==> config.mk <==
export PLATFORM = asap7
export DESIGN_NAME = mult4u_redundant_sched_flat
export DESIGN_NICKNAME = d
export VERILOG_FILES = /design/src/rtl/mult4u_redundant_sched_if.sv /design/src/rtl/mult4u_redundant_sched.sv /design/src/flat_wrapper.sv
export SDC_FILE = /design/constraint.sdc
export NUM_CORES = 1
export LEC_CHECK = 0
export ABC_AREA = 1
export BUFFER_PORTS_ARGS = -buffer_cell BUFx2_ASAP7_75t_R
export CORE_AREA = 1.5 1.5 12.6 10
export CORNER = TC
export CTS_BUF_LIST = BUFx2_ASAP7_75t_R
export DETAILED_ROUTE_END_ITERATION = 10
export DIE_AREA = 0 0 14.1 11.5
export GPL_TIMING_DRIVEN = 0
export SLEW_MARGIN = 20
export SYNTH_ARGS = -nofsm -noshare
export SYNTH_HDL_FRONTEND = slang
export SYNTH_SLANG_ARGS = --single-unit
==> constraint.sdc <==
# times in ps, capacitances in fF
create_clock -name clk -period 440 [get_ports clk]
set_clock_uncertainty 10 [all_clocks]
set_input_delay 88 -clock clk [delete_from_list [all_inputs] [get_ports clk]]
set_output_delay 88 -clock clk [all_outputs]
set_load 1 [all_outputs]
==> src/rtl/mult4u_redundant_sched_if.sv <==
// Bundle of requester, shared-multiplier and response signals for mult4u_redundant_sched.
// The slave side belongs to the scheduler; the master side belongs to its surroundings.
interface mult4u_redundant_sched_if #(
  parameter int CNT_W = 8
);
  logic [1:0]       req_valid;
  logic [1:0]       req_ready;
  logic [7:0]       req_a;
  logic [7:0]       req_b;
  logic [3:0]       mult_a;
  logic [3:0]       mult_b;
  logic [7:0]       mult_p;
  logic             resp_valid;
  logic             resp_ready;
  logic             resp_id;
  logic [7:0]       resp_prod;
  logic             resp_err;
  logic [CNT_W-1:0] fault_cnt;

  modport slave (
    input  req_valid, req_a, req_b, mult_p, resp_ready,
    output req_ready, mult_a, mult_b, resp_valid, resp_id, resp_prod, resp_err, fault_cnt
  );

  modport master (
    output req_valid, req_a, req_b, mult_p, resp_ready,
    input  req_ready, mult_a, mult_b, resp_valid, resp_id, resp_prod, resp_err, fault_cnt
  );
endinterface

==> src/rtl/mult4u_redundant_sched.sv <==
// Round-robin scheduler sharing one 4x4 multiplier between two requesters; every product
// is computed as A*B and again as B*A, with mismatches retried and counted.
module mult4u_redundant_sched #(
  parameter int MAX_RETRY = 2,
  parameter int CNT_W     = 8
) (
  input logic                      clk,
  input logic                      rst,
  mult4u_redundant_sched_if.slave  bus
);

  typedef enum logic [2:0] {S_IDLE, S_P1, S_P2, S_CMP, S_RESP} state_t;

  localparam logic [2:0] MAX_R = 3'(MAX_RETRY);

  state_t           r_state;
  state_t           w_next;
  logic             r_ptr;
  logic             r_id;
  logic [3:0]       r_opa;
  logic [3:0]       r_opb;
  logic [7:0]       r_p1;
  logic [7:0]       r_p2;
  logic [2:0]       r_retry;
  logic             r_err;
  logic [CNT_W-1:0] r_fault_cnt;

  logic       w_gnt_vld;
  logic       w_gnt_id;
  logic       w_mismatch;
  logic       w_can_retry;
  logic [1:0] w_req_ready;
  logic [3:0] w_mult_a;
  logic [3:0] w_mult_b;
  logic       w_resp_valid;

  // The pointer requester wins a tie; otherwise whichever one is valid
  assign w_gnt_vld   = |bus.req_valid;
  assign w_gnt_id    = bus.req_valid[r_ptr] ? r_ptr : ~r_ptr;
  assign w_mismatch  = (r_p1 != r_p2);
  assign w_can_retry = (r_retry < MAX_R);

  // Next-state logic, accept strobe and multiplier operand steering
  always_comb begin
    w_next      = r_state;
    w_req_ready = 2'b00;
    w_mult_a    = 4'd0;
    w_mult_b    = 4'd0;
    case (r_state)
      S_IDLE: begin
        if (w_gnt_vld && !rst) begin
          w_req_ready = w_gnt_id ? 2'b10 : 2'b01;
          w_next      = S_P1;
        end else begin
          w_next = S_IDLE;
        end
      end
      S_P1: begin
        w_mult_a = r_opa;
        w_mult_b = r_opb;
        w_next   = S_P2;
      end
      S_P2: begin
        w_mult_a = r_opb;
        w_mult_b = r_opa;
        w_next   = S_CMP;
      end
      S_CMP: begin
        if (w_mismatch && w_can_retry) begin
          w_next = S_P1;
        end else begin
          w_next = S_RESP;
        end
      end
      S_RESP: begin
        if (bus.resp_ready) begin
          w_next = S_IDLE;
        end else begin
          w_next = S_RESP;
        end
      end
      default: w_next = S_IDLE;
    endcase
  end

  // State register plus operand, product, retry and fault bookkeeping
  always_ff @(posedge clk) begin
    if (rst) begin
      r_state     <= S_IDLE;
      r_ptr       <= 1'b0;
      r_id        <= 1'b0;
      r_opa       <= 4'd0;
      r_opb       <= 4'd0;
      r_p1        <= 8'd0;
      r_p2        <= 8'd0;
      r_retry     <= 3'd0;
      r_err       <= 1'b0;
      r_fault_cnt <= {CNT_W{1'b0}};
    end else begin
      r_state <= w_next;
      case (r_state)
        S_IDLE: begin
          if (w_gnt_vld) begin
            r_opa   <= w_gnt_id ? bus.req_a[7:4] : bus.req_a[3:0];
            r_opb   <= w_gnt_id ? bus.req_b[7:4] : bus.req_b[3:0];
            r_id    <= w_gnt_id;
            r_retry <= 3'd0;
            r_err   <= 1'b0;
          end
        end
        S_P1: r_p1 <= bus.mult_p;
        S_P2: r_p2 <= bus.mult_p;
        S_CMP: begin
          // err is only set once the retry budget is spent without agreement
          r_err <= w_mismatch && !w_can_retry;
          if (w_mismatch) begin
            if (r_fault_cnt != {CNT_W{1'b1}}) begin
              r_fault_cnt <= r_fault_cnt + CNT_W'(1);
            end
            if (w_can_retry) begin
              r_retry <= r_retry + 3'd1;
            end
          end
        end
        S_RESP: begin
          if (bus.resp_ready) begin
            r_ptr <= ~r_id;
          end
        end
        default: r_retry <= 3'd0;
      endcase
    end
  end

  assign w_resp_valid  = (r_state == S_RESP);
  assign bus.req_ready = w_req_ready;
  assign bus.mult_a    = w_mult_a;
  assign bus.mult_b    = w_mult_b;
  assign bus.resp_valid = w_resp_valid;
  assign bus.resp_id   = w_resp_valid & r_id;
  assign bus.resp_prod = w_resp_valid ? r_p2 : 8'd0;
  assign bus.resp_err  = w_resp_valid & r_err;
  assign bus.fault_cnt = r_fault_cnt;

endmodule

==> src/flat_wrapper.sv <==
// flat-port wrapper written by rule: the top's interface ports become plain ports
module mult4u_redundant_sched_flat 
#(
  parameter int MAX_RETRY = 2,
  parameter int CNT_W     = 8
)
  (clk, rst, bus_req_valid, bus_req_a, bus_req_b, bus_mult_p, bus_resp_ready, bus_req_ready, bus_mult_a, bus_mult_b, bus_resp_valid, bus_resp_id, bus_resp_prod, bus_resp_err, bus_fault_cnt);
  mult4u_redundant_sched_if #(.CNT_W(CNT_W)) bus_i ();
  input logic clk;
  input logic rst;
  input wire logic [$bits(bus_i.req_valid)-1:0] bus_req_valid;
  input wire logic [$bits(bus_i.req_a)-1:0] bus_req_a;
  input wire logic [$bits(bus_i.req_b)-1:0] bus_req_b;
  input wire logic [$bits(bus_i.mult_p)-1:0] bus_mult_p;
  input wire logic [$bits(bus_i.resp_ready)-1:0] bus_resp_ready;
  output wire logic [$bits(bus_i.req_ready)-1:0] bus_req_ready;
  output wire logic [$bits(bus_i.mult_a)-1:0] bus_mult_a;
  output wire logic [$bits(bus_i.mult_b)-1:0] bus_mult_b;
  output wire logic [$bits(bus_i.resp_valid)-1:0] bus_resp_valid;
  output wire logic [$bits(bus_i.resp_id)-1:0] bus_resp_id;
  output wire logic [$bits(bus_i.resp_prod)-1:0] bus_resp_prod;
  output wire logic [$bits(bus_i.resp_err)-1:0] bus_resp_err;
  output wire logic [$bits(bus_i.fault_cnt)-1:0] bus_fault_cnt;
  assign bus_i.req_valid = bus_req_valid;
  assign bus_i.req_a = bus_req_a;
  assign bus_i.req_b = bus_req_b;
  assign bus_i.mult_p = bus_mult_p;
  assign bus_i.resp_ready = bus_resp_ready;
  assign bus_req_ready = bus_i.req_ready;
  assign bus_mult_a = bus_i.mult_a;
  assign bus_mult_b = bus_i.mult_b;
  assign bus_resp_valid = bus_i.resp_valid;
  assign bus_resp_id = bus_i.resp_id;
  assign bus_resp_prod = bus_i.resp_prod;
  assign bus_resp_err = bus_i.resp_err;
  assign bus_fault_cnt = bus_i.fault_cnt;
  mult4u_redundant_sched #(.MAX_RETRY(MAX_RETRY), .CNT_W(CNT_W)) u_core (.clk(clk), .rst(rst), .bus(bus_i));
endmodule
==> impl_metrics.tcl, run 1 <==
set metrics [dict create \
    yosysTopAreaCell "DFFHQNx1" \
    drtPass1Iterations 4 \
    final_layout_size_suffix_gt1_share_pct 46.9 \
    worstSetupPathType "reg -> out" \
    diodes 0 \
    syn_area_um2 35.6 \
    yosysWarningCount 1 \
    wl_per_cell_um 1.66 \
    nNetsFinal 367 \
    wl_um 666 \
    viasPerCell 5.96 \
    synth_top_area_share_pct 33.5 \
    p_int_uw 214 \
    clkTransAtPathRegs_ps 42 \
    row_count 31 \
    hold_ws_ps 35.8 \
    crit_required_ps 342 \
    synth.ff_latch_count 41 \
    ios 58 \
    worst-path-max-fanout 10 \
    setup_viol 0 \
    synth-seq-area-share_pct 33.5 \
    worst_setup_path_end_kind "output pin" \
    postSynthCellCount 274 \
    drc_errors 0 \
    ir_worst_vdd_mv 2.31 \
    dp_hpwl_um 522 \
    grt_max_degree 14 \
    clk_latency_ps 57 \
    numCtsBuffers 5 \
    clkSinkCount 41 \
    area_delta_synth_final_pct 18.4 \
    syn_nets 303 \
    outcome "complete, no violations" \
    p_leak_nw 39.5 \
    track_usage_pct 5.22 \
    dp.cells 393 \
    fillers 468 \
    netlist_top_cells_count "DFFHQNx1 (41), INVx1 (36), NAND2x1 (22)" \
    worstSetupStartpointType "register" \
    root_buffer "BUFx2" \
    io_buffer_count 57 \
    htreeDepth 2 \
    multiInputGateArea_um2 20.0 \
    setup_tns_ps 0 \
    finalMaxSlewViolations 0 \
    vias 2391 \
    p_sw_share_pct 35.6 \
    hold_buffers 0 \
    cp.arrival_ps 272 \
    final-seq-area_um2 12.0 \
    whs_path_depth 2 \
    hold_viol_final 0 \
    reg2reg_depth 7 \
    powerDensity_nw_per_um2 7880 \
    switchingPower_uw 119 \
    initial_utilization_pct 38.5 \
    cts_tree "built" \
    p_clk_share_pct 16.8 \
    synth.distinct_cells 28 \
    max-clock-path-buffers 2 \
    combPwrFrac_pct 39.8 \
    synth_ff_type "DFFHQNx1" \
    core_um2 92.7 \
    worstMarginPinSlew_ps 70.5 \
    avgSynthCellArea_um2 0.130 \
    period_minus_slack_ps 370 \
    synth.most_common_cell "DFFHQNx1" \
    rsz0062_at_grt "false" \
    post-route-period-util_pct 84.0 \
    place_congestion 0.509 \
    drt_iter0_markers 51 \
    grt_overflow 0 \
    cts_resized 0 \
    grt_pass1_vias 2429 \
    relSlewSlack_pct 78.0 \
    layoutNonFillerInstCount 401 \
    grt_pass1_wl_mm 1.12 \
    die_area_um2 162 \
    postRouteAntennaNets 0 \
    die_y_um 11.5 \
    min_path_type "in -> reg" \
    post-cts-setup-buffers 0 \
    maxCapViolCount 0 \
    ys_top_cells_by_area "DFFHQNx1 (34%), XOR2x2 (6.3%), NAND2x1 (5.4%)" \
    async_reset_ff_share_pct 0 \
    fmax_mhz 2710 \
    die_x_um 14.1 \
    p_seq_share_pct 43.4 \
]
-- metal layers --
layer	up-vias	wire length, µm	track usage, %
M4	31	69	3.16
M5	0	29	1.57
M7	-	0	0
M3	102	278	9.16
M1	1019	-	-
M6	0	0	0
M2	1239	288	11.8
-- registers in the layout, summed over array words and instances, names as in the netlist --
signal,flops
u_core.r_p1,8
u_core.r_err,1
u_core.r_retry,3
u_core.r_p2,8
u_core.r_opa,4
u_core.r_opb,4
u_core.r_id,1
u_core.bus.fault_cnt,8
u_core.r_ptr,1
u_core.r_state,3
-- cell families after synthesis --
group	Yosys count	share of synthesized area, %
flip-flops	41	33.5
AND/OR/NAND/NOR	81	22.3
buffers and inverters	57	10.3
XOR/XNOR	22	9.90
AO/OA/AOI/OAI	73	24.0
-- worst paths after layout --
path	startpoint	to	slack, ps
worst max-delay path	u_core.r_state[1]$_SDFF_PP0_	bus_mult_b[1]	70
worst min-delay path	bus_resp_ready	u_core.r_ptr$_SDFFE_PP0P_	36
worst max register to register	u_core.r_p1[4]$_SDFFE_PP0P_	u_core.bus.fault_cnt[7]$_SDFFE_PP0P_	185
worst min register to register	u_core.r_retry[2]$_SDFFE_PP0P_	u_core.r_retry[2]$_SDFFE_PP0P_	51
-- per-stage QoR --
stage | instance area, µm² | util [%] | worst slack [ps] | total power, mW
after detailed placement | 41.6 | 44.9 | 113 | 0.283
after CTS | 42.2 | 45.6 | 67.4 | 0.336
after global placement | 41.6 | 44.9 | 114 | 0.282
after floorplan | 35.6 | - | 167 | 0.263
final | 42.2 | 45.6 | 70.4 | 0.333
after global routing | 42.2 | 45.6 | 55.7 | 0.347
-- final cells by class --
cell class                      count  share of cell area [%]
Clock buffer                        6                    1.04
Inverter                           42                    4.97
Timing Repair Buffer               57                    9.84
Sequential cell                    41                    28.3
Buffer                             15                    3.69
Clock inverter                      2                   0.414
Multi-Input combinational cell    176                    47.4
Tap cell                           62                    4.28
-- layout by cell type (no fill, tap or decap) --
master	synthesis	routed
AND2x2	21	21
AND3x1	8	8
AND3x2	2	2
AO21x1	5	5
AO221x1	8	8
AO22x1	8	8
AOI21x1	12	12
AOI221x1	1	1
BUFx2	7	70
BUFx3	2	2
BUFx6f	6	6
DFFHQNx1	41	41
INVx1	36	36
INVx2	3	3
INVx3	0	1
INVx4	1	1
INVx5	0	1
INVx6	1	1
INVx8	1	1
NAND2x1	22	22
NAND3x1	8	8
NAND3x2	1	1
NOR2x1	17	17
NOR2x2	1	1
OA211x2	8	8
OA21x2	18	18
OAI21x1	13	13
OR3x1	1	1
XNOR2x2	8	8
XOR2x2	14	14
-- power by group through the flow --
stage               sequential, mW  combinational, mW  clock (mW)
floorplan                    0.149              0.114           0
global placement             0.150              0.132           0
detailed placement           0.150              0.133           0
CTS                          0.145              0.134      0.0578
global route                 0.146              0.141      0.0606
finish                       0.145              0.132      0.0559
-- worst max-delay path, cell delays in order (launching register included) --
cell,delay [ps]
DFFHQNx1,67
INVx1,17
AND3x1,29
BUFx6f,23
BUFx2,31
AO22x1,27
BUFx2,20
No activity file was read; power rests on OpenSTA's default activity.
==> run 2, diff against run 1 <==
- clock period: 440 -> 300 ps (I/O delays scaled with it)
==> impl_metrics.tcl, run 2 (same netlist as run 1, synthesis figures left out) <==
set metrics [dict create \
    row_count 31 \
    fillers 489 \
    clkSinkCount 41 \
    cts_tree "built" \
    period_minus_slack_ps 313 \
    numCtsBuffers 5 \
    crit_top_cell "BUFx3" \
    cp_cell_sequence "BUFx3 > INVx2 > AND3x4 > BUFx6f > AO22x2 > BUFx3" \
    die_x_um 14.1 \
    core_um2 92.7 \
    setup_viol 20 \
    hold_ws_ps 8.98 \
    ios 58 \
    drt_iter0_markers 41 \
    max-clock-path-buffers 2 \
    finish.utilization_pct 49.0 \
    outcome "complete, but fails checks" \
    vias 2551 \
    nNetsFinal 387 \
    cpPeakStageDelay_ps 65 \
    clk_latency_ps 56 \
    final_cell_mix "BUFx2 (56), DFFHQNx1 (41), INVx1 (33)" \
    die_y_um 11.5 \
    worstMarginPinSlew_ps 71.5 \
    htreeDepth 2 \
    grt_overflow 0 \
    grt_pass1_wl_mm 1.18 \
    diodes 0 \
    min_path_type "in -> reg" \
    crit_required_ps 230 \
    hold_buffers 0 \
    clkTransAtPathRegs_ps 42 \
    p_int_uw 337 \
    wl_per_cell_um 1.71 \
    cp_slowest_cell "DFFHQNx1" \
    dp_hpwl_um 522 \
    drc_errors 0 \
    layout.cells.most_common "BUFx2" \
    worstSetupPathType "reg -> out" \
    cpLargestDelayFamily "buffers and inverters" \
    hold_viol_final 0 \
    track_usage_pct 5.52 \
    worst_setup_path_end_kind "output pin" \
    grt_pass1_vias 2558 \
    worst-path-max-fanout 5 \
    combPwrFrac_pct 43.7 \
    initial_utilization_pct 38.5 \
    wl_um 721 \
    maxCapViolCount 0 \
    relSlewSlack_pct 77.7 \
    fmax_mhz 3190 \
    switchingPower_uw 184 \
    rsz0062_at_grt "true" \
    final_layout_size_suffix_gt1_share_pct 54.6 \
    worstSetupStartpointType "register" \
    worst_slack_ps -13.1 \
    place_congestion 0.509 \
    drtPass1Iterations 2 \
    root_buffer "BUFx2" \
    cp.arrival_ps 243 \
    powerDensity_nw_per_um2 11500 \
    layoutNonFillerInstCount 421 \
    die_area_um2 162 \
    postRouteAntennaNets 0 \
    p_seq_share_pct 40.6 \
    pre_cts_ws_ps 26.6 \
    p_sw_share_pct 35.3 \
    p_leak_nw 46.1 \
    total_power_uw 521 \
    viasPerCell 6.06 \
    cp_num_buf_inv 4 \
    finalMaxSlewViolations 0 \
    post-route-period-util_pct 104 \
    dp.cells 393 \
    area_delta_synth_final_pct 27.2 \
    io_buffer_count 57 \
    p_clk_share_pct 15.7 \
    ir_worst_vdd_mv 3.43 \
    violations "negative setup slack" \
    grt_max_degree 14 \
]
[run 2: cell types whose count changed in the layout (fill, tap and decap cells not counted), moves of 4 or more]
cell / change
BUFx6f: +8
AND3x1: -4
BUFx3: +26
AO22x1: -8
AO22x2: +8
BUFx2: -14
[run 2: cell type report]
class / count / area [µm²] / share of cell area (%)
multi-input cells: 176 / 20.7 / 45.6
well taps: 62 / 1.81 / 3.99
plain buffers: 12 / 1.40 / 3.09
clock inverters: 2 / 0.175 / 0.386
repair buffers: 80 / 6.74 / 14.9
flip-flops and latches: 41 / 12.0 / 26.4
clock buffers: 6 / 0.437 / 0.964
inverters: 42 / 2.16 / 4.76
[run 2: per-stage QoR]
step | TNS (ps) | area [µm²]
2_1_floorplan | 0 | 35.6
3_3_place_gp | 0 | 41.6
3_5_place_dp | 0 | 41.6
4_1_cts | -215 | 44.6
5_1_grt | -391 | 45.4
6_report | -179 | 45.4
[run 2: final timing paths]
check,startpoint,endpoint,slack [ps],depth (start not counted)
max,u_core.r_state[1]$_SDFF_PP0_,bus_mult_b[0],-13,6
min,bus_resp_ready,u_core.r_ptr$_SDFFE_PP0P_,9,2
max reg2reg,u_core.r_state[0]$_SDFF_PP0_,u_core.r_retry[2]$_SDFFE_PP0P_,3,11
min reg2reg,u_core.r_retry[2]$_SDFFE_PP0P_,u_core.r_retry[2]$_SDFFE_PP0P_,51,2
[run 2: power groups by stage]
stage	registers [mW]	clock network, mW	logic [mW]
floorplan	0.219	0	0.168
global route	0.213	0.0889	0.240
global placement	0.220	0	0.194
detailed placement	0.220	0	0.196
finish	0.212	0.0819	0.228
CTS	0.212	0.0847	0.223
[run 2: timing repair]
action	in CTS	in global routing
setup endpoints to repair	20	24
pin swaps	11	8
setup buffers	15	5
gates resized for setup	37	9
cloned	2	1
hold endpoints to repair	0	0
[run 2: metal layers]
layer / wire length [µm] / global-route usage [%] / up-vias
M1: - / - / 1059
M4: 62 / 2.96 / 31
M3: 320 / 10.2 / 99
M7: 0 / 0 / -
M6: 0 / 0 / 0
M5: 29 / 1.54 / 0
M2: 309 / 12.3 / 1362
